==> config.mk <==
export PLATFORM = asap7
export DESIGN_NAME = i2s_tx_serializer_flat
export DESIGN_NICKNAME = d
export VERILOG_FILES = /design/src/rtl/audio_pkg.sv /design/src/rtl/i2s_tx_serializer_if.sv /design/src/rtl/i2s_bit_select.sv /design/src/rtl/i2s_tx_serializer.sv /design/src/flat_wrapper.sv
export SDC_FILE = /design/constraint.sdc
export NUM_CORES = 1
export LEC_CHECK = 0
export BUFFER_PORTS_ARGS = -buffer_cell BUFx2_ASAP7_75t_R
export CAP_MARGIN = 20
export CORE_MARGIN = 0.75
export CORE_UTILIZATION = 40
export CORNER = WC
export CTS_CLUSTER_SIZE = 28
export DETAILED_ROUTE_END_ITERATION = 8
export HOLD_SLACK_MARGIN = 3.0
export RECOVER_POWER = 25
export SKIP_LAST_GASP = 1
export SYNTH_ARGS = -nofsm -noshare
export SYNTH_HDL_FRONTEND = slang
export SYNTH_HIERARCHICAL = 1
export SYNTH_MINIMUM_KEEP_SIZE = 0
export SYNTH_SLANG_ARGS = --single-unit
export TNS_END_PERCENT = 10
==> constraint.sdc <==
# times in ps, capacitances in fF
create_clock -name mclk -period 1340 [get_ports mclk]
set_clock_uncertainty 20 [all_clocks]
set_input_delay 67 -clock mclk [delete_from_list [all_inputs] [get_ports mclk]]
set_output_delay 67 -clock mclk [all_outputs]
set_load 1 [all_outputs]
==> src/rtl/audio_pkg.sv <==
// Shared audio constants and sample type for the player and the I2S serializer.
package audio_pkg;

    localparam int FRAME_MCLKS = 256;
    localparam int BCLK_DIV    = 4;
    localparam int SLOT_BITS   = 32;

    typedef logic signed [15:0] sample_t;

endpackage

==> src/rtl/i2s_tx_serializer_if.sv <==
// Player/codec-facing bundle of the I2S serializer.
interface i2s_tx_serializer_if #(
    parameter int SAMPLE_BITS   = 16,
    parameter int UNDERRUN_BITS = 16
);
    logic [7:0]               m_sample_index;
    logic [SAMPLE_BITS-1:0]   l_sample;
    logic [SAMPLE_BITS-1:0]   r_sample;
    logic                     valid;
    logic                     mute;
    logic                     frame_strobe;
    logic [UNDERRUN_BITS-1:0] underrun_cnt;
    logic                     bclk;
    logic                     lrclk;
    logic                     sdata;

    modport master (
        input  l_sample, r_sample, valid, mute,
        output m_sample_index, frame_strobe, underrun_cnt,
        output bclk, lrclk, sdata
    );

    modport slave (
        output l_sample, r_sample, valid, mute,
        input  m_sample_index, frame_strobe, underrun_cnt,
        input  bclk, lrclk, sdata
    );
endinterface

==> src/rtl/i2s_bit_select.sv <==
// Picks the serial bit for a 32-bit I2S slot, with the one-BCLK delay
// and zero padding beyond SAMPLE_BITS.
module i2s_bit_select #(
    parameter int SAMPLE_BITS = 16
) (
    input  logic [5:0]             i_slot,
    input  logic [SAMPLE_BITS-1:0] i_shadow_l,
    input  logic [SAMPLE_BITS-1:0] i_shadow_r,
    output logic                   o_bit
);
    localparam logic [5:0] W_LIM = 6'(SAMPLE_BITS);

    logic [5:0]             w_t;
    logic [SAMPLE_BITS-1:0] w_word;
    logic [SAMPLE_BITS-1:0] w_shift;

    always_comb begin
        w_t     = i_slot - 6'd1;
        w_word  = w_t[5] ? i_shadow_r : i_shadow_l;
        w_shift = w_word << w_t[4:0];
        o_bit   = 1'b0;
        if ({1'b0, w_t[4:0]} < W_LIM)
            o_bit = w_shift[SAMPLE_BITS-1];
    end
endmodule

==> src/rtl/i2s_tx_serializer.sv <==
// Frame counter, sample capture and registered I2S outputs.
module i2s_tx_serializer
    import audio_pkg::*;
#(
    parameter int SAMPLE_BITS   = 16,
    parameter int UNDERRUN_BITS = 16
) (
    input  logic                 mclk,
    input  logic                 rst,
    i2s_tx_serializer_if.master  bus
);
    localparam logic [7:0] LAST_IDX = 8'(FRAME_MCLKS - 1);

    logic [7:0]               r_idx;
    logic [SAMPLE_BITS-1:0]   r_shadow_l;
    logic [SAMPLE_BITS-1:0]   r_shadow_r;
    logic [UNDERRUN_BITS-1:0] r_underrun;
    logic                     r_strobe;
    logic                     r_bclk;
    logic                     r_lrclk;
    logic                     r_sdata;

    logic [7:0] w_idx_nxt;
    logic       w_cap;
    logic       w_bit;

    assign w_idx_nxt = r_idx + 8'd1;
    assign w_cap     = (r_idx == LAST_IDX);

    // Old shadows are used here: slot 0 still belongs to the previous frame.
    i2s_bit_select #(.SAMPLE_BITS(SAMPLE_BITS)) u_bit_select (
        .i_slot     (w_idx_nxt[7:2]),
        .i_shadow_l (r_shadow_l),
        .i_shadow_r (r_shadow_r),
        .o_bit      (w_bit)
    );

    always_ff @(posedge mclk) begin
        if (rst) begin
            r_idx      <= '0;
            r_shadow_l <= '0;
            r_shadow_r <= '0;
            r_underrun <= '0;
            r_strobe   <= 1'b0;
            r_bclk     <= 1'b0;
            r_lrclk    <= 1'b0;
            r_sdata    <= 1'b0;
        end else begin
            r_idx    <= w_idx_nxt;
            r_strobe <= (w_idx_nxt == LAST_IDX);
            r_bclk   <= w_idx_nxt[1];
            r_lrclk  <= w_idx_nxt[7];
            r_sdata  <= w_bit;
            if (w_cap) begin
                if (bus.mute) begin
                    r_shadow_l <= '0;
                    r_shadow_r <= '0;
                end else if (bus.valid) begin
                    r_shadow_l <= bus.l_sample;
                    r_shadow_r <= bus.r_sample;
                end else begin
                    r_shadow_l <= '0;
                    r_shadow_r <= '0;
                    if (r_underrun != '1)
                        r_underrun <= r_underrun + 1'b1;
                end
            end
        end
    end

    assign bus.m_sample_index = r_idx;
    assign bus.frame_strobe   = r_strobe;
    assign bus.underrun_cnt   = r_underrun;
    assign bus.bclk           = r_bclk;
    assign bus.lrclk          = r_lrclk;
    assign bus.sdata          = r_sdata;
endmodule
==> src/flat_wrapper.sv <==
// flat-port wrapper written by rule: the top's interface ports become plain ports
module i2s_tx_serializer_flat import audio_pkg::*;
#(
    parameter int SAMPLE_BITS   = 16,
    parameter int UNDERRUN_BITS = 16
)
  (mclk, rst, bus_l_sample, bus_r_sample, bus_valid, bus_mute, bus_m_sample_index, bus_frame_strobe, bus_underrun_cnt, bus_bclk, bus_lrclk, bus_sdata);
  i2s_tx_serializer_if #(.SAMPLE_BITS(SAMPLE_BITS), .UNDERRUN_BITS(UNDERRUN_BITS)) bus_i ();
  input  logic mclk;
  input  logic rst;
  input wire logic [$bits(bus_i.l_sample)-1:0] bus_l_sample;
  input wire logic [$bits(bus_i.r_sample)-1:0] bus_r_sample;
  input wire logic [$bits(bus_i.valid)-1:0] bus_valid;
  input wire logic [$bits(bus_i.mute)-1:0] bus_mute;
  output wire logic [$bits(bus_i.m_sample_index)-1:0] bus_m_sample_index;
  output wire logic [$bits(bus_i.frame_strobe)-1:0] bus_frame_strobe;
  output wire logic [$bits(bus_i.underrun_cnt)-1:0] bus_underrun_cnt;
  output wire logic [$bits(bus_i.bclk)-1:0] bus_bclk;
  output wire logic [$bits(bus_i.lrclk)-1:0] bus_lrclk;
  output wire logic [$bits(bus_i.sdata)-1:0] bus_sdata;
  assign bus_i.l_sample = bus_l_sample;
  assign bus_i.r_sample = bus_r_sample;
  assign bus_i.valid = bus_valid;
  assign bus_i.mute = bus_mute;
  assign bus_m_sample_index = bus_i.m_sample_index;
  assign bus_frame_strobe = bus_i.frame_strobe;
  assign bus_underrun_cnt = bus_i.underrun_cnt;
  assign bus_bclk = bus_i.bclk;
  assign bus_lrclk = bus_i.lrclk;
  assign bus_sdata = bus_i.sdata;
  i2s_tx_serializer #(.SAMPLE_BITS(SAMPLE_BITS), .UNDERRUN_BITS(UNDERRUN_BITS)) u_core (.mclk(mclk), .rst(rst), .bus(bus_i));
endmodule
==> asap7_excerpts/config.mk <==
# Excerpt of asap7/config.mk
# The design's config.mk overrides what is set with ?=.
export DONT_USE_CELLS          = *x1p*_ASAP7* *xp*_ASAP7*
export DONT_USE_CELLS          += SDF* ICG*
export IO_PLACER_H             ?= M4
export IO_PLACER_V             ?= M5
export PLACE_DENSITY ?= 0.60
export MIN_ROUTING_LAYER       ?= M2
export MIN_CLK_ROUTING_LAYER   ?= M4
export MAX_ROUTING_LAYER       ?= M7
==> asap7_excerpts/tech.lef <==
# Excerpt of asap7/lef/asap7_tech_1x_201209.lef
LAYER M2
  TYPE ROUTING ;
  DIRECTION HORIZONTAL ;
  WIDTH 0.018 ;
  PITCH 0.045 0.036 ;
END M2
LAYER M3
  TYPE ROUTING ;
  DIRECTION VERTICAL ;
  PITCH 0.036 ;
  WIDTH 0.018 ;
END M3
LAYER M4
  TYPE ROUTING ;
  DIRECTION HORIZONTAL ;
  PITCH 0.048 ;
  WIDTH 0.024 ;
END M4
LAYER M5
  TYPE ROUTING ;
  DIRECTION VERTICAL ;
  PITCH 0.048 ;
  WIDTH 0.024 ;
END M5
LAYER M6
  TYPE ROUTING ;
  DIRECTION HORIZONTAL ;
  PITCH 0.064 ;
  WIDTH 0.032 ;
END M6
LAYER M7
  TYPE ROUTING ;
  DIRECTION VERTICAL ;
  PITCH 0.064 ;
  WIDTH 0.032 ;
  TYPE ROUTING ;
  DIRECTION VERTICAL ;
END M7
# Excerpt of asap7/lef/asap7sc7p5t_28_R_1x_220121a.lef
SITE asap7sc7p5t
  CLASS CORE ;
  SIZE 0.054 BY 0.270 ;
END asap7sc7p5t
==> asap7_excerpts/setRC.tcl <==
# Excerpt of asap7/setRC.tcl
# Resistance in kohm and capacitance in fF, per um of wire. Final timing uses extracted values instead.
set_layer_rc -layer M2 -resistance 4.62311E-02 -capacitance 1.84542E-01
set_layer_rc -layer M3 -resistance 3.63251E-02 -capacitance 1.53955E-01
set_layer_rc -layer M4 -resistance 2.03083E-02 -capacitance 1.89434E-01
set_layer_rc -layer M5 -resistance 1.93005E-02 -capacitance 1.71593E-01
set_layer_rc -layer M6 -resistance 1.18619E-02 -capacitance 1.76146E-01
set_layer_rc -layer M7 -resistance 1.25311E-02 -capacitance 1.47030E-01
set_wire_rc -signal -resistance 3.23151E-02 -capacitance 1.73323E-01
set_wire_rc -clock -resistance 5.13971E-02 -capacitance 1.44549E-01
==> asap7_excerpts/cells.lib <==
/* Parts of the Liberty data used for synthesis and timing (excerpt, values as in the source).
   Cells: for some kinds of gate, the type with the most total area after synthesis (run 1). It also
   covers part of the worst setup path after synthesis (run 1). Delay tables are given for some arcs
   of that path, cut to the rows and columns near its slews and loads. Where several tables fit an
   arc's edges, the slowest sets its delay; tables that set no delay on this path are left out.
   Units and nominal conditions, the same in each file, are given once. Everything else is left out.
   */
/* asap7/lib/NLDM/asap7sc7p5t_AO_RVT_SS_nldm_211120.lib.gz */
library (asap7sc7p5t_AO_RVT_SS_nldm_211120) {
  delay_model : table_lookup;
  capacitive_load_unit (1,ff);
  leakage_power_unit : "1pW";
  time_unit : "1ps";
  voltage_unit : "1V";
  nom_temperature : 100;
  nom_voltage : 0.63;
  operating_conditions (PVT_0P63V_100C) {
    process : 1;
    temperature : 100;
    voltage : 0.63;
  }
  lu_table_template (delay_template_7x7_x1) {
    variable_1 : input_net_transition;
    variable_2 : total_output_net_capacitance;
  }
  cell (AO221x1_ASAP7_75t_R) {
    area : 0.1458;
    pin (Y) {
      direction : output;
      function : "(A1 * A2) + (B1 * B2) + (C)";
      timing () {
        related_pin : "A2";
        timing_sense : positive_unate;
        timing_type : combinational;
        when : "(A1 * B1 * !B2 * !C)";
        cell_fall (delay_template_7x7_x1) {
          index_1 ("10, 20");
          index_2 ("0.72, 1.44, 2.88");
          values ( \
            "45.8792, 51.4081, 60.4842", \
            "48.1024, 53.6493, 62.7112" \
          );
        }
      }
    }
    pin (A1) {
      direction : input;
      capacitance : 0.437155;
      rise_capacitance : 0.434319;
      fall_capacitance : 0.437155;
    }
    pin (A2) {
      direction : input;
      capacitance : 0.404668;
      rise_capacitance : 0.403759;
      fall_capacitance : 0.404668;
    }
    pin (B1) {
      direction : input;
      capacitance : 0.483656;
      rise_capacitance : 0.483545;
      fall_capacitance : 0.483656;
    }
    pin (B2) {
      direction : input;
      capacitance : 0.451061;
      rise_capacitance : 0.451061;
      fall_capacitance : 0.44697;
    }
    pin (C) {
      direction : input;
      capacitance : 0.447895;
      rise_capacitance : 0.443705;
      fall_capacitance : 0.447895;
    }
  }
}
/* asap7/lib/NLDM/asap7sc7p5t_INVBUF_RVT_SS_nldm_220122.lib.gz */
library (asap7sc7p5t_INVBUF_RVT_SS_nldm_211120) {
  lu_table_template (delay_template_7x7_x1) {
    variable_1 : input_net_transition;
    variable_2 : total_output_net_capacitance;
  }
  cell (BUFx3_ASAP7_75t_R) {
    area : 0.08748;
    pin (Y) {
      direction : output;
      function : "A";
      timing () {
        related_pin : "A";
        timing_sense : positive_unate;
        timing_type : combinational;
        cell_fall (delay_template_7x7_x1) {
          index_1 ("10, 20, 40");
          index_2 ("1.44, 2.88, 5.76");
          values ( \
            "26.432, 29.8185, 35.4588", \
            "30.0864, 33.4763, 39.1304", \
            "37.0392, 40.4033, 46.0787" \
          );
        }
      }
    }
    pin (A) {
      direction : input;
      capacitance : 0.587707;
      rise_capacitance : 0.587656;
      fall_capacitance : 0.587707;
    }
  }
  cell (INVx1_ASAP7_75t_R) {
    area : 0.04374;
    leakage_power () {
      value : 707.158;
    }
    pin (Y) {
      direction : output;
      function : "!A";
    }
    pin (A) {
      direction : input;
      capacitance : 0.578766;
      rise_capacitance : 0.578766;
      fall_capacitance : 0.578112;
    }
  }
}
/* asap7/lib/NLDM/asap7sc7p5t_OA_RVT_SS_nldm_211120.lib.gz */
library (asap7sc7p5t_OA_RVT_SS_nldm_211120) {
  lu_table_template (delay_template_7x7_x1) {
    variable_1 : input_net_transition;
    variable_2 : total_output_net_capacitance;
  }
  cell (OA211x2_ASAP7_75t_R) {
    area : 0.11664;
    pin (Y) {
      direction : output;
      function : "(A1 * B * C) + (A2 * B * C)";
      timing () {
        related_pin : "A1";
        timing_sense : positive_unate;
        timing_type : combinational;
        cell_fall (delay_template_7x7_x1) {
          index_1 ("10, 20, 40");
          index_2 ("1.44, 2.88");
          values ( \
            "49.9649, 56.0692", \
            "52.2261, 58.3237", \
            "56.8861, 62.9885" \
          );
        }
      }
    }
    pin (A1) {
      direction : input;
      capacitance : 0.452518;
      rise_capacitance : 0.450054;
      fall_capacitance : 0.452518;
    }
    pin (A2) {
      direction : input;
      capacitance : 0.481403;
      rise_capacitance : 0.481403;
      fall_capacitance : 0.480953;
    }
    pin (B) {
      direction : input;
      capacitance : 0.364942;
      rise_capacitance : 0.364942;
      fall_capacitance : 0.359935;
    }
    pin (C) {
      direction : input;
      capacitance : 0.375156;
      rise_capacitance : 0.375156;
      fall_capacitance : 0.368269;
    }
  }
  cell (OA21x2_ASAP7_75t_R) {
    area : 0.10206;
    leakage_power () {
      value : 2495.68;
    }
    pin (Y) {
      direction : output;
      function : "(A1 * B) + (A2 * B)";
    }
    pin (A1) {
      direction : input;
      capacitance : 0.513005;
      rise_capacitance : 0.508331;
      fall_capacitance : 0.513005;
    }
    pin (A2) {
      direction : input;
      capacitance : 0.542924;
      rise_capacitance : 0.542924;
      fall_capacitance : 0.542145;
    }
    pin (B) {
      direction : input;
      capacitance : 0.531608;
      rise_capacitance : 0.531608;
      fall_capacitance : 0.525547;
    }
  }
}
/* asap7/lib/NLDM/asap7sc7p5t_SEQ_RVT_SS_nldm_220123.lib */
library (asap7sc7p5t_SEQ_RVT_SS_nldm_220123) {
  lu_table_template (delay_template_7x7) {
    variable_1 : input_net_transition;
    variable_2 : total_output_net_capacitance;
  }
  cell (DFFHQNx1_ASAP7_75t_R) {
    area : 0.2916;
    leakage_power () {
      value : 3148.24;
    }
    pin (QN) {
      direction : output;
      function : "IQN";
      timing () {
        related_pin : "CLK";
        timing_sense : non_unate;
        timing_type : rising_edge;
        cell_fall (delay_template_7x7) {
          index_1 ("5, 10");
          index_2 ("2.88, 5.76");
          values ( \
            "90.3294, 109.369", \
            "92.1511, 111.196" \
          );
        }
      }
    }
    pin (CLK) {
      direction : input;
      capacitance : 0.446638;
      rise_capacitance : 0.446567;
      fall_capacitance : 0.446638;
    }
    pin (D) {
      direction : input;
      capacitance : 0.524726;
      rise_capacitance : 0.524726;
      fall_capacitance : 0.518657;
    }
    ff (IQN,IQNN) {
      clocked_on : "CLK";
      next_state : "!D";
    }
  }
}
/* asap7/lib/NLDM/asap7sc7p5t_SIMPLE_RVT_SS_nldm_211120.lib.gz */
library (asap7sc7p5t_SIMPLE_RVT_SS_nldm_211120) {
  lu_table_template (delay_template_7x7_x1) {
    variable_1 : input_net_transition;
    variable_2 : total_output_net_capacitance;
  }
  cell (AND2x2_ASAP7_75t_R) {
    area : 0.08748;
    leakage_power () {
      value : 2258.46;
    }
    pin (Y) {
      direction : output;
      function : "(A * B)";
      timing () {
        related_pin : "B";
        timing_sense : positive_unate;
        timing_type : combinational;
        cell_rise (delay_template_7x7_x1) {
          index_1 ("10, 20, 40");
          index_2 ("1.44, 2.88");
          values ( \
            "29.6422, 35.3243", \
            "32.8624, 38.5289", \
            "39.1545, 44.7979" \
          );
        }
      }
    }
    pin (A) {
      direction : input;
      capacitance : 0.447496;
      rise_capacitance : 0.447496;
      fall_capacitance : 0.437154;
    }
    pin (B) {
      direction : input;
      capacitance : 0.490388;
      rise_capacitance : 0.489888;
      fall_capacitance : 0.490388;
    }
  }
  cell (OR5x1_ASAP7_75t_R) {
    area : 0.11664;
    pin (Y) {
      direction : output;
      function : "(A) + (B) + (C) + (D) + (E)";
      timing () {
        related_pin : "A";
        timing_sense : positive_unate;
        timing_type : combinational;
        cell_fall (delay_template_7x7_x1) {
          index_1 ("40, 80");
          index_2 ("0.72, 1.44");
          values ( \
            "65.0015, 72.0665", \
            "74.7448, 81.8318" \
          );
        }
      }
    }
    pin (A) {
      direction : input;
      capacitance : 0.483058;
      rise_capacitance : 0.483058;
      fall_capacitance : 0.480976;
    }
    pin (B) {
      direction : input;
      capacitance : 0.434739;
      rise_capacitance : 0.428503;
      fall_capacitance : 0.434739;
    }
    pin (C) {
      direction : input;
      capacitance : 0.433194;
      rise_capacitance : 0.425076;
      fall_capacitance : 0.433194;
    }
    pin (D) {
      direction : input;
      capacitance : 0.434474;
      rise_capacitance : 0.424912;
      fall_capacitance : 0.434474;
    }
    pin (E) {
      direction : input;
      capacitance : 0.47167;
      rise_capacitance : 0.461119;
      fall_capacitance : 0.47167;
    }
  }
  cell (XOR2x2_ASAP7_75t_R) {
    area : 0.16038;
    pin (Y) {
      direction : output;
      function : "(A * !B) + (!A * B)";
      timing () {
        related_pin : "B";
        timing_sense : negative_unate;
        timing_type : combinational;
        when : "A";
        cell_rise (delay_template_7x7_x1) {
          index_1 ("40, 80");
          index_2 ("1.44, 2.88");
          values ( \
            "59.9333, 65.8999", \
            "69.838, 75.7896" \
          );
        }
      }
    }
    pin (A) {
      direction : input;
      capacitance : 0.847255;
      rise_capacitance : 0.783507;
      fall_capacitance : 0.847255;
    }
    pin (B) {
      direction : input;
      capacitance : 0.901156;
      rise_capacitance : 0.901156;
      fall_capacitance : 0.893152;
    }
  }
}
# After elaboration in Yosys (flattened, before gate mapping)
# Index checks and enable logic that the tools add are counted.
[totals] out_inout_bits=28 regBits=60 word_cells=26 inputBits=36
[classes] n_bitwise=3 n_eq_ne=3 n_addsub=3 shift=1 reduce_logical=2 n_lt_le_gt_ge=1 mux=5
[op_table] operator="$mux W16" n=5
[op_table] operator="$add A16 B1 Y16 const B" n=1
[op_table] operator="$eq A8 B8 Y1 const B" n=2
[op_table] operator="$ne A16 B16 Y1 const B" n=1
[op_table] operator="$shl A16 B5 Y16" n=1
[op_table] operator="$add A8 B1 Y8 const B" n=1
[op_table] operator="$sub A6 B1 Y6 const B" n=1
[op_table] operator="$lt A5 B5 Y1 const B" n=1
[op_table] operator="$reduce_and A4 Y1" n=1
[op_table] operator="$not A1 Y1" n=3
[op_table] operator="$reduce_or A2 Y1" n=1

# Logic depth before layout (Yosys ltp)
# Gate-level depths: netlist (run 1).
[logic_depth] word_depth=5 mapped_depth=13 mapped_depth_nobuf=11

# By module
# Netlist (run 1), hierarchy kept.
[by_module_without_submodules] mod="i2s_tx_serializer" instances=1 seq_area_each_um2=16.913 cells_each=328 area_per_inst_um2=40.124
[by_module_without_submodules] mod="i2s_bit_select" instances=1 seq_area_each_um2=0.000 cells_each=77 area_per_inst_um2=7.815

# Worst setup path before layout (run 1)
# No wires, ideal clock.
[synth_timing] path_type="flip-flop to flip-flop" startpoint="register u_core.r_idx[0] (netlist: u_core/bus.m_sample_index[0])" endpoint="register u_core.r_sdata (netlist: u_core/bus.sdata)" synth_period_minus_slack_ps=719.7 path_buffers=2 required_ps=1291.8 setup_slack_ps=620.3 setup_ps=28.2 path_stages_with_launch=14 t_arrival_ps=671.5 cell_sequence="DFFHQNx1 OR5x1 BUFx3 OR3x1 AND2x2 OR5x2 XOR2x2 BUFx6f AND2x2 AOI21x1 OA211x2 AO221x1 AOI21x1 AND2x2"
[synth_between] elab_chain_cells=5 elab_cells_between_ends=7 cone_classes="2 x add/sub; 1 x order compare; 1 x shift; 1 x mux; 1 x bitwise; 1 x reduce/logical"
[synth_rtl] item="from (decl)" line_no="i2s_tx_serializer.sv:14" rtl="logic [7:0] r_idx;"
[synth_rtl] item="from (signal assigned)" line_no="i2s_tx_serializer.sv:49" rtl="r_idx <= w_idx_nxt;"
[synth_rtl] item="$add A8 B1 Y8 *" line_no="i2s_tx_serializer.sv:27" rtl="assign w_idx_nxt = r_idx + 8'd1;"
[synth_rtl] item="net u_core.w_idx_nxt[6]" line_no="i2s_tx_serializer.sv:23" rtl="logic [7:0] w_idx_nxt;"
[synth_rtl] item="$sub A6 B1 Y6 *" line_no="i2s_bit_select.sv:18" rtl="w_t = i_slot - 6'd1;"
[synth_rtl] item="$lt A5 B5 Y1" line_no="i2s_bit_select.sv:22" rtl="if ({1'b0, w_t[4:0]} < W_LIM)"
[synth_rtl] item="$not A1 Y1 (no source line)"
[synth_rtl] item="$reduce_or A2 Y1 (no source line)"
[synth_rtl] item="to (signal assigned)" line_no="i2s_tx_serializer.sv:53" rtl="r_sdata <= w_bit;"
[synth_rtl] item="to (decl)" line_no="i2s_tx_serializer.sv:21" rtl="logic r_sdata;"
# Mark *: on every way through the listed nets, which the timed path passes. The rest lies on a longest branch.
# A chain may end at the register's enable or synchronous reset.

# Worst setup path in the final report (run 1)
# Ends and elaborated chain as after synthesis.

# Use of the excerpt's cells after synthesis (run 1)
[synth_cells_by_type] cell_type="DFFHQNx1" n=58 area_um2=16.913
[synth_cells_by_type] cell_type="AND2x2" n=50 area_um2=4.374
[synth_cells_by_type] cell_type="OA21x2" n=38 area_um2=3.878
[synth_cells_by_type] cell_type="INVx1" n=63 area_um2=2.756
[synth_cells_by_type] cell_type="OA211x2" n=10 area_um2=1.166
[synth_cells_by_type] cell_type="XOR2x2" n=3 area_um2=0.481
[synth_cells_by_type] cell_type="OR5x1" n=3 area_um2=0.350
[synth_cells_by_type] cell_type="AO221x1" n=2 area_um2=0.292
[synth_cells_by_type] cell_type="BUFx3" n=3 area_um2=0.262
[synth_cells_by_type] cell_type="other types (20)" n=175 area_um2=17.467
[synth_cells_by_type] cell_type="all cells" n=405 area_um2=47.939

# Worst setup path after synthesis (run 1), arc by arc
# No wires, ideal clock.
[synth_path_start] path_type="flip-flop to flip-flop" launch_clk_at_ps=0.0
[synth_path_arcs] cell_type="DFFHQNx1" pins="CLK to QN" edge_in_out="rise to fall" in_slew_ps=0.0 fanout=6 output_load_fF=3.44 arc_delay_ps=92.2
[synth_path_arcs] cell_type="OR5x1" pins="A to Y" edge_in_out="fall to fall" in_slew_ps=60.2 fanout=1 output_load_fF=0.59 arc_delay_ps=68.6
[synth_path_arcs] cell_type="BUFx3" pins="A to Y" edge_in_out="fall to fall" in_slew_ps=25.0 fanout=7 output_load_fF=4.67 arc_delay_ps=38.7
[synth_path_arcs] cell_type="OR3x1" pins="C to Y" edge_in_out="fall to fall" in_slew_ps=23.1 fanout=3 output_load_fF=1.71 arc_delay_ps=54.1
[synth_path_arcs] cell_type="AND2x2" pins="A to Y" edge_in_out="fall to fall" in_slew_ps=29.3 fanout=2 output_load_fF=1.64 arc_delay_ps=39.0
[synth_path_arcs] cell_type="OR5x2" pins="E to Y" edge_in_out="fall to fall" in_slew_ps=16.6 fanout=3 output_load_fF=3.19 arc_delay_ps=98.6
[synth_path_arcs] cell_type="XOR2x2" pins="B to Y" edge_in_out="fall to rise" in_slew_ps=43.0 fanout=3 output_load_fF=2.17 arc_delay_ps=63.7
[synth_path_arcs] cell_type="BUFx6f" pins="A to Y" edge_in_out="rise to rise" in_slew_ps=25.0 fanout=10 output_load_fF=4.97 arc_delay_ps=30.5
[synth_path_arcs] cell_type="AND2x2" pins="B to Y" edge_in_out="rise to rise" in_slew_ps=18.3 fanout=1 output_load_fF=1.07 arc_delay_ps=30.8
[synth_path_arcs] cell_type="AOI21x1" pins="B to Y" edge_in_out="rise to fall" in_slew_ps=16.0 fanout=1 output_load_fF=0.45 arc_delay_ps=11.6
[synth_path_arcs] cell_type="OA211x2" pins="A1 to Y" edge_in_out="fall to fall" in_slew_ps=17.1 fanout=1 output_load_fF=0.40 arc_delay_ps=47.2
[synth_path_arcs] cell_type="AO221x1" pins="A2 to Y" edge_in_out="fall to fall" in_slew_ps=19.2 fanout=1 output_load_fF=1.03 arc_delay_ps=50.3
[synth_path_arcs] cell_type="AOI21x1" pins="A1 to Y" edge_in_out="fall to rise" in_slew_ps=22.3 fanout=1 output_load_fF=0.49 arc_delay_ps=16.8
[synth_path_arcs] cell_type="AND2x2" pins="B to Y" edge_in_out="rise to rise" in_slew_ps=20.4 fanout=1 output_load_fF=0.52 arc_delay_ps=29.4
[synth_capture] t_arrival_ps=671.5 required_ps=1291.8 setup_slack_ps=620.3

==> run_results.csv, run 1 <==
group,metric,value,unit
finish,final_cell_count_no_fill,536,
power,ir_drop,0.0006739,V
floorplanning,fp-row-count,40,
global_route,overflow,0,
sta,worst_slack,563.3,ps
route,wl_m2,383,µm
finish,n_antenna_cell,0,
finish,fin_util,0.4584,
yosys,synth_seq_area_share,0.3528,
sta,worstMarginPinSlew,238.5,ps
placed_design,port_buffers,63,
route,dr.pass1.iters,3,
worst_setup_path,crit_fanout,12,
yosys,synth_area,47.94,µm²
placed_design,numPlacedInstances,518,
finish,nets,487,
placed_design,gp_congestion,0.5434,
sta,finalHoldViolations,0,
yosys,synth_fa_ha_area_frac,0,
sta,drv_slew,0,
floorplanning,die_area,154.9,µm²
yosys,ys_ff_latch,58,
sta,timing.fmax,1287,MHz
worst_hold_path,hold_class,"in -> reg",
route,remaining_drc_errors,0,
clocking,cts.sink_count,58,
clocking,htreeDepth,3,
power,p_leak,755.5,nW
worst_setup_path,worstPathArrival,826,ps
route,wirelength,901,µm
route,route.m4.wl,53,µm
worst_setup_path,critPathLaunchType,"flop",
yosys,syn_area_per_cell,0.1184,µm²
placed_design,dp_hpwl,652.7,µm
finish,final_common_cell,"BUFx2",
placed_design,dp_slack,567.8,ps
power,power_density,1416,nW/µm²
clocking,clock_latency,89,ps
floorplanning,fp.dieW,12.45,µm
floorplanning,start_util,0.4069,
worst_setup_path,crit_type,"reg -> reg",
global_route,grt_pass1_wl,1.459,mm
route,drtAntennaViolNets,0,
yosys,synth_compound_area_frac,0.2111,
status,status,"finished, final reports clean",
route,num_vias,3423,
global_route,grt_max_degree,44,
sta,fin_crit_sh,0.5796,
global_route,grt_usage,0.07470,
finish,stdcell_area,54.00,µm²
yosys,syn_inst,405,
flow_run,drv_cap,0,
global_route,grt_pass1_vias,3294,
clocking,cts-root-buf,"BUFx4",
clocking,cts_buffer_depth,2,
sta,max_slew_margin,0.2546,
yosys,synth_comb_area_leader,"simple AND/OR/NAND/NOR gates",
floorplanning,coreArea,117.8,µm²
finish,drive_gt1_frac,0.4408,
yosys,syn-num-nets,441,
worst_setup_path,cp.required,1389,ps
placed_design,placed_cell_area,52.31,µm²
sta,period_minus_slack,776.7,ps
yosys,synthSimpleGateAreaFrac,0.2868,
finish,layout_common_cells,"BUFx2, INVx1, DFFHQNx1, AND2x2, OA21x2",
clocking,ctsResizeCount,0,
floorplanning,ios,64,
sta,finalSetupTns,0,ps
yosys,yosys.area_share.xor_xnor,0.03376,
floorplanning,fp.dieH,12.45,µm
finish,syn_to_final_growth,12.65,%
clocking,path_clk_slew,33,ps
route,vias_per_cell,6.386,
route,drt_iter0_drc,74,
clocking,cts_made_buffers,9,
sta,rsz0062_at_grt,"no",
sta,setup_violations,0,
worst_setup_path,crit_path_end_kind,"flop",
yosys,ys_types,29,
route,wl_per_cell,1.681,µm
yosys,synth_warnings,34,
clocking,cts_tree,"done",
route,wl_m3,424,µm
-- cells in the mapped netlist (all sizes together) --
cell type,instances,area (µm²)
OR4,6,0.6124
NOR2,3,0.2624
OAI21,8,0.9331
NAND2,23,2.012
AOI21,13,1.516
AND3,7,0.6124
XNOR2,7,1.137
XOR2,3,0.4811
OA211,10,1.166
AO21,19,1.662
OA21,38,3.878
AO221,2,0.2916
AND5,1,0.1166
AND4,33,3.368
INV,63,2.756
AO31,2,0.4666
OR5,4,0.4811
OR2,7,0.6124
BUF,33,2.785
DFFHQN,58,16.91
AOI221,1,0.2041
AND2,50,4.374
OR3,13,1.137
NOR3,1,0.1604
-- layout make-up --
type	instances	area, µm²
clock buffers	12	1.268
clock inverters	4	0.2916
fillers	655	63.80
inverters	63	2.756
multi-input cells	251	25.49
flip-flops and latches	58	16.91
well taps	80	2.333
repair buffers	68	4.957
-- worst max-delay path, cell delays in order (launching register included) --
cell      delay (ps)
DFFHQNx1         107
OR5x1            104
OR3x1             64
AND2x2            41
OR5x2            100
XNOR2x1           84
AO21x1            50
AO21x1            32
OA211x2           54
AO221x1           51
AOI21x1           17
AND2x2            30
-- metal layers --
layer  global-route usage  part of all wire  vias to the layer above
M6                      0                 0                        0
M1                      -                 -                     1437
M4                0.02606             0.059                       48
M3                 0.1423              0.47                      129
M2                 0.1660              0.43                     1809
M5                0.03351             0.044                        0
M7                      0                 0                        -
-- timing repair --
action                                 in CTS  in global routing
endpoints found under the hold margin       3                  0
setup buffers                               0                  0
hold buffers                                2                  0
-- logic make-up (layout without fill, tap and decap cells) --
kind of cell | Yosys count | count (layout)
AOI/OAI and AO/OA | 93 | 93
and+or+nand+nor | 148 | 148
xor gates and xnor gates | 10 | 10
DFF | 58 | 58
buffers and inverters | 96 | 147
-- stage by stage --
stage	power, mW	hold WS (ps)
2_1_floorplan	0.04796	38.32
3_3_place_gp	0.04934	64.64
3_5_place_dp	0.04936	64.02
4_1_cts	0.07709	5.723
5_1_grt	0.07866	4.708
6_report	0.07649	8.103
-- state kept, by name, summed over array words and instances, names as in the netlist --
register and cells:
u_core/bus.underrun_cnt 16, u_core/r_shadow_l 16, u_core/r_shadow_r 16, u_core/bus.m_sample_index 8, u_core/bus.frame_strobe 1, u_core/bus.sdata 1
-- worst paths after layout --
| check | slack, ps | from | cells after the start | endpoint |
|---|---|---|---|---|
| setup / recovery | 563 | u_core/bus.m_sample_index[0] | 11 | u_core/bus.sdata |
| hold / removal | 8 | rst | 3 | u_core/bus.underrun_cnt[10] |
| setup reg to reg | 563 | u_core/bus.m_sample_index[0] | 11 | u_core/bus.sdata |
| hold reg to reg | 63 | u_core/bus.underrun_cnt[15] | 1 | u_core/bus.underrun_cnt[15] |
-- power by group --
group,internal (mW),switching [mW]
clock network,0.0135,0.0150
logic,0.00288,0.00360
registers,0.0405,0.000199
Power figures use the tool's default switching activity.
==> run 2: changes to the inputs <==
==> constraint.sdc (replaced) <==
# times in ps, capacitances in fF
create_clock -name mclk -period 680 [get_ports mclk]
set_clock_uncertainty 20 [all_clocks]
set_input_delay 34 -clock mclk [delete_from_list [all_inputs] [get_ports mclk]]
set_output_delay 34 -clock mclk [all_outputs]
set_load 1 [all_outputs]
==> run_results.csv, run 2 (synthesis results as in run 1) <==
group,metric,value,unit
status,status,"finished, final reports clean",
finish,seq_area,16.91,µm²
worst_setup_path,cp.required,730,ps
route,dr.pass1.iters,4,
worst_setup_path,cp_cell_sequence,"BUFx2, OR3x1, OR2x2, XNOR2x2, OR5x2, XNOR2x1, AO21x1, AO21x1, OA211x2, AO221x1, AOI21x1, AND2x2",
sta,finalHoldViolations,0,
clocking,clock_latency,91,ps
placed_design,port_buffers,63,
sta,period_minus_slack,674.9,ps
route,vias_per_cell,6.152,
global_route,grt_pass1_vias,3662,
route,wl_m3,481,µm
route,drt_iter0_drc,76,
sta,timing.fmax,1482,MHz
clocking,ctsResizeCount,0,
clocking,cts_made_buffers,9,
worst_setup_path,cp_top_family,"simple AND/OR/NAND/NOR gates",
global_route,grt_pass1_wl,1.633,mm
finish,syn_to_final_growth,25.30,%
power,p_leak,865.1,nW
worst_setup_path,rrSetupSlack,5,ps
finish,multi_input_area,25.66,µm²
worst_setup_path,crit_path_end_kind,"flop",
worst_hold_path,hold_class,"in -> reg",
finish,fillers,655,
worst_setup_path,rr_worst_depth,12,
worst_setup_path,worst-path-stages,12,
worst_setup_path,crit_top_cell,"AO21x1",
sta,rsz0062_at_grt,"yes",
floorplanning,coreArea,117.8,µm²
clocking,path_clk_slew,32,ps
sta,worst_slack,5.094,ps
floorplanning,start_util,0.4069,
worst_setup_path,r2r_end,"u_core/bus.sdata",
route,wirelength,984,µm
worst_setup_path,crit_type,"reg -> reg",
worst_setup_path,worstPathArrival,725,ps
worst_setup_path,path_buf_inv,1,
worst_setup_path,crit_fanout,8,
global_route,grt_usage,0.08314,
sta,worstMarginPinSlew,230.4,ps
finish,drive_gt1_frac,0.5161,
worst_hold_path,worstHoldPathCells,4,
placed_design,dp_hpwl,687.4,µm
worst_setup_path,critPathLaunchType,"flop",
clocking,cts_buffer_depth,2,
placed_design,gp_congestion,0.5427,
sta,drv_slew,0,
clocking,cts-root-buf,"BUFx4",
worst_setup_path,crit_path_end,"u_core/bus.sdata",
finish,final_common_cell,"BUFx2",
power,ir_drop,0.001792,V
floorplanning,fp.dieH,12.45,µm
power,fin_total_pwr,0.1713,mW
route,remaining_drc_errors,0,
power,power_density,2851,nW/µm²
floorplanning,fp-row-count,40,
clocking,htreeDepth,3,
route,num_vias,3734,
clocking,cts.sink_count,58,
finish,nets,558,
sta,max_slew_margin,0.2800,
worst_setup_path,r2r-start,"u_core/bus.m_sample_index[2]",
route,drtAntennaViolNets,0,
sta,finalSetupTns,0,ps
sta,setup_violations,0,
flow_run,drv_cap,0,
route,wl_m2,399,µm
route,route.m4.wl,64,µm
sta,fin_crit_sh,0.9925,
finish,n_antenna_cell,0,
worst_setup_path,slowest_stage,"OR5x2",
floorplanning,fp.dieW,12.45,µm
floorplanning,die_area,154.9,µm²
global_route,grt_max_degree,43,
route,route.top_layer_used,"M5",
placed_design,dp_slack,-0.01948,ps
clocking,cts_tree,"done",
worst_setup_path,critPathLaunch,"u_core/bus.m_sample_index[2]",
global_route,overflow,0,
worst_setup_path,slowest_delay,99,ps
floorplanning,ios,64,
finish,layout_common_cells,"BUFx2, INVx1, DFFHQNx1, AND2x2, OA21x2",
finish,fin_util,0.5099,
route,wl_per_cell,1.621,µm
-- run 2: cell types whose count changed in the layout (fill, tap and decap cells not counted), sizes merged --
cell	delta
BUF	+72
INV	-2
XOR2	+1
-- run 2: through the flow --
| step | hold slack, ps | area (µm²) | cells |
|---|---|---|---|
| floorplan | 5.322 | 47.94 | 405 |
| global placement | 48.16 | 53.81 | 536 |
| detailed placement | 48.20 | 53.81 | 536 |
| CTS | 3.164 | 59.18 | 596 |
| global route | 3.215 | 60.07 | 607 |
| finish | 6.875 | 60.07 | 607 |
-- run 2: worst min path at each step --
stage,to,slack [ps],from
after floorplan,u_core/bus.underrun_cnt[15],5,rst
after global placement,u_core/bus.underrun_cnt[15],48,rst
after detailed placement,u_core/bus.underrun_cnt[15],48,rst
after CTS,u_core/r_shadow_l[6],3,bus_l_sample[6]
after global routing,u_core/r_shadow_r[6],3,bus_r_sample[6]
final,u_core/r_shadow_r[10],7,bus_r_sample[10]
-- run 2: worst register-to-register path: cells and delay by family, from the launching register on --
kind,cells,stage delay (ps)
compound gates,5,196
xor+xnor,2,103
flops,1,82
simple gates,4,217
buf+inv,1,38
-- run 2: timing repair --
item | CTS | global route
setup buffers | 5 | 2
endpoints found under the setup margin | 1 | 1
hold buffers | 38 | 9
hold endpoints to repair | 36 | 9
gates cloned | 1 | 0
pin swaps | 9 | 8
-- run 2: final cells by class --
cell class / count / share of cell area
multi-input combinational: 252 / 0.4272
timing repair buffer: 138 / 0.1721
sequential: 58 / 0.2816
clock buffer: 14 / 0.03180
inverter: 63 / 0.04612
tap: 80 / 0.03883
clock inverter: 2 / 0.002427
-- run 2: per-layer routing --
layer	vias to the layer above	track usage
M5	0	0.02643
M2	1963	0.1787
M6	0	0
M3	147	0.1680
M4	46	0.03317
M7	-	0
M1	1578	-
-- run 2: power breakdown --
part / switching (mW) / internal (mW) / total (mW) / leakage (nW)
combinational: 0.00885 / 0.00980 / 0.0193 / 682
sequential: 0.000187 / 0.0798 / 0.0801 / 146
clock: 0.0298 / 0.0420 / 0.0718 / 36.8
total: 0.0388 / 0.132 / 0.171 / 865
==> run 3: changes to the inputs <==
--- a/config.mk
+++ b/config.mk
@@ -7,12 +7,15 @@
 export LEC_CHECK = 0
 export BUFFER_PORTS_ARGS = -buffer_cell BUFx2_ASAP7_75t_R
 export CAP_MARGIN = 20
+export CELL_PAD_IN_SITES_DETAIL_PLACEMENT = 0
+export CELL_PAD_IN_SITES_GLOBAL_PLACEMENT = 1
 export CORE_MARGIN = 0.75
 export CORE_UTILIZATION = 40
 export CORNER = WC
 export CTS_CLUSTER_SIZE = 28
 export DETAILED_ROUTE_END_ITERATION = 8
 export HOLD_SLACK_MARGIN = 3.0
+export PLACE_DENSITY_LB_ADDON = 0.1
 export RECOVER_POWER = 25
 export SKIP_LAST_GASP = 1
 export SYNTH_ARGS = -nofsm -noshare
==> run_results.csv, run 3 (synthesis results as in run 1) <==
group,metric,value,unit
status,status,"finished, final reports clean",
sta,max_slew_margin,0.3901,
clocking,cts_tree,"done",
route,drtAntennaViolNets,0,
worst_setup_path,cp_top_family,"simple AND/OR/NAND/NOR gates",
placed_design,numPlacedInstances,535,
placed_design,dp_hpwl,701.7,µm
power,power_density,2601,nW/µm²
route,remaining_drc_errors,0,
sta,rsz0062_at_grt,"yes",
route,vias_per_cell,6.145,
finish,syn_to_final_growth,24.70,%
flow_run,drv_cap,0,
route,num_vias,3761,
finish,final_common_cell,"BUFx2",
global_route,grt_pass1_wl,1.624,mm
worst_setup_path,rr_worst_depth,11,
sta,setup_violations,0,
global_route,overflow,0,
power,netSwitchingPower,0.03689,mW
global_route,grt_pass1_vias,3721,
clocking,htreeDepth,3,
power,combPwrFrac,0.129,
clocking,cts_buffer_depth,2,
sta,worstMarginPinSlew,195.2,ps
finish,multi_input_area,25.66,µm²
placed_design,gp_congestion,0.5413,
worst_setup_path,crit_fanout,6,
route,wl_per_cell,1.637,µm
worst_setup_path,crit_type,"reg -> reg",
finish,drive_gt1_frac,0.5207,
clocking,clock_latency,90,ps
worst_setup_path,worst-path-stages,11,
worst_setup_path,slowest_stage,"DFFHQNx1",
sta,fin_crit_sh,0.9809,
finish,n_antenna_cell,0,
clocking,cts.sink_count,58,
finish,layout_common_cells,"BUFx2, INVx1, DFFHQNx1, AND2x2, OA21x2",
power,clockPowerShare,0.355,
clocking,path_clk_slew,30,ps
floorplanning,die_area,154.9,µm²
worst_setup_path,path_buf_inv,0,
route,drt_iter0_drc,34,
worst_setup_path,rrSetupSlack,13,ps
finish,stdcell_area,59.78,µm²
finish,seq_area,16.91,µm²
worst_setup_path,r2r_end,"u_core/bus.sdata",
power,p_int,0.1177,mW
power,ir_drop,0.001649,V
sta,drv_slew,0,
worst_setup_path,crit_path_end_kind,"flop",
worst_setup_path,cp_cell_sequence,"OR5x1, OR3x1, AND2x2, OR5x2, XOR2x2, AO21x1, AO21x1, OA211x2, AO221x1, AOI21x1, AND2x2",
floorplanning,start_util,0.4069,
route,dr.pass1.iters,2,
floorplanning,fp-row-count,40,
global_route,grt_usage,0.08297,
worst_hold_path,hold_class,"in -> reg",
placed_design,port_buffers,63,
finish,final_cell_count_no_fill,612,
worst_setup_path,critPathLaunchType,"flop",
floorplanning,coreArea,117.8,µm²
worst_setup_path,slowest_delay,88,ps
finish,nets,565,
clocking,cts-root-buf,"BUFx4",
placed_design,placed_cell_area,53.55,µm²
global_route,grt_max_degree,38,
route,wirelength,1.002,mm
sta,timing.fmax,1499,MHz
power,p_leak,849.5,nW
worst_setup_path,critPathLaunch,"u_core/bus.m_sample_index[0]",
worst_setup_path,crit_path_end,"u_core/bus.sdata",
sta,finalHoldViolations,0,
floorplanning,fp.dieH,12.45,µm
clocking,cts_made_buffers,9,
sta,period_minus_slack,667.0,ps
power,p_sw_frac,0.2373,
worst_setup_path,worstPathArrival,716,ps
power,p_seq_frac,0.516,
finish,fillers,684,
floorplanning,ios,64,
worst_setup_path,cp.required,729,ps
floorplanning,fp.dieW,12.45,µm
worst_setup_path,r2r-start,"u_core/bus.m_sample_index[0]",
run 3: how the worst min path moves through the flow:
| stage | from | end | slack (ps) | cells past startpoint |
|---|---|---|---|---|
| final | bus_r_sample[7] | u_core/r_shadow_r[7] | 9 | 4 |
| after global routing | bus_r_sample[2] | u_core/r_shadow_r[2] | 3 | 4 |
| after CTS | bus_l_sample[12] | u_core/r_shadow_l[12] | 3 | 4 |
| after detailed placement | rst | u_core/bus.underrun_cnt[15] | 49 | 2 |
| after global placement | rst | u_core/bus.underrun_cnt[15] | 48 | 2 |
| after floorplan | rst | u_core/bus.underrun_cnt[15] | 5 | 1 |
run 3: worst register-to-register path, stage by stage, from the launching register on:
cell and delay (ps):
DFFHQNx1 88, OR5x1 83, OR3x1 52, AND2x2 35
OR5x2 87, XOR2x2 61, AO21x1 40, AO21x1 30
OA211x2 54, AO221x1 50, AOI21x1 18, AND2x2 30
run 3: power groups by stage:
| stage | combinational, mW | clock, mW | sequential [mW] |
|---|---|---|---|
| finish | 0.0201 | 0.0552 | 0.0802 |
| global route | 0.0211 | 0.0593 | 0.0801 |
| CTS | 0.0181 | 0.0564 | 0.0802 |
| detailed placement | 0.0146 | 0 | 0.0832 |
| global placement | 0.0146 | 0 | 0.0832 |
| floorplan | 0.0106 | 0 | 0.0833 |
run 3: cell type report:
| class | instances | share of cell area |
|---|---|---|
| tap | 80 | 0.03902 |
| sequential | 58 | 0.2829 |
| multi-input combinational | 252 | 0.4293 |
| timing repair buffer | 145 | 0.1780 |
| clock buffer | 12 | 0.02195 |
| clock inverter | 2 | 0.002439 |
| inverter | 63 | 0.04634 |
run 3: what timing repair did:
| action | CTS | global route |
|---|---|---|
| resized for setup | 1 | 2 |
| gates cloned | 1 | 0 |
| setup buffers | 3 | 4 |
| setup endpoints to repair | 1 | 1 |
| hold buffers | 36 | 19 |
| endpoints found under the hold margin | 36 | 19 |
| pin swaps | 3 | 9 |
run 3: stage by stage:
stage / util / setup TNS, ps / setup WS, ps / hold WS (ps) / total power [mW]
floorplan: - / -22.79 / -22.79 / 5.322 / 0.09385
global placement: 0.4546 / 0 / 5.404 / 48.15 / 0.09774
detailed placement: 0.4546 / -4.810 / -4.810 / 48.75 / 0.09779
CTS: 0.4928 / 0 / 3.155 / 3.352 / 0.1547
global route: 0.5074 / -3.864 / -3.864 / 3.270 / 0.1605
finish: 0.5074 / 0 / 12.96 / 8.703 / 0.1555
run 3: routing by layer:
metal / vias up / track usage / wire length, µm
M1: 1592 / - / -
M2: 1983 / 0.1716 / 400
M3: 143 / 0.1710 / 498
M4: 43 / 0.03633 / 69
M5: 0 / 0.02616 / 33
M6: 0 / 0 / 0
M7: - / 0 / 0
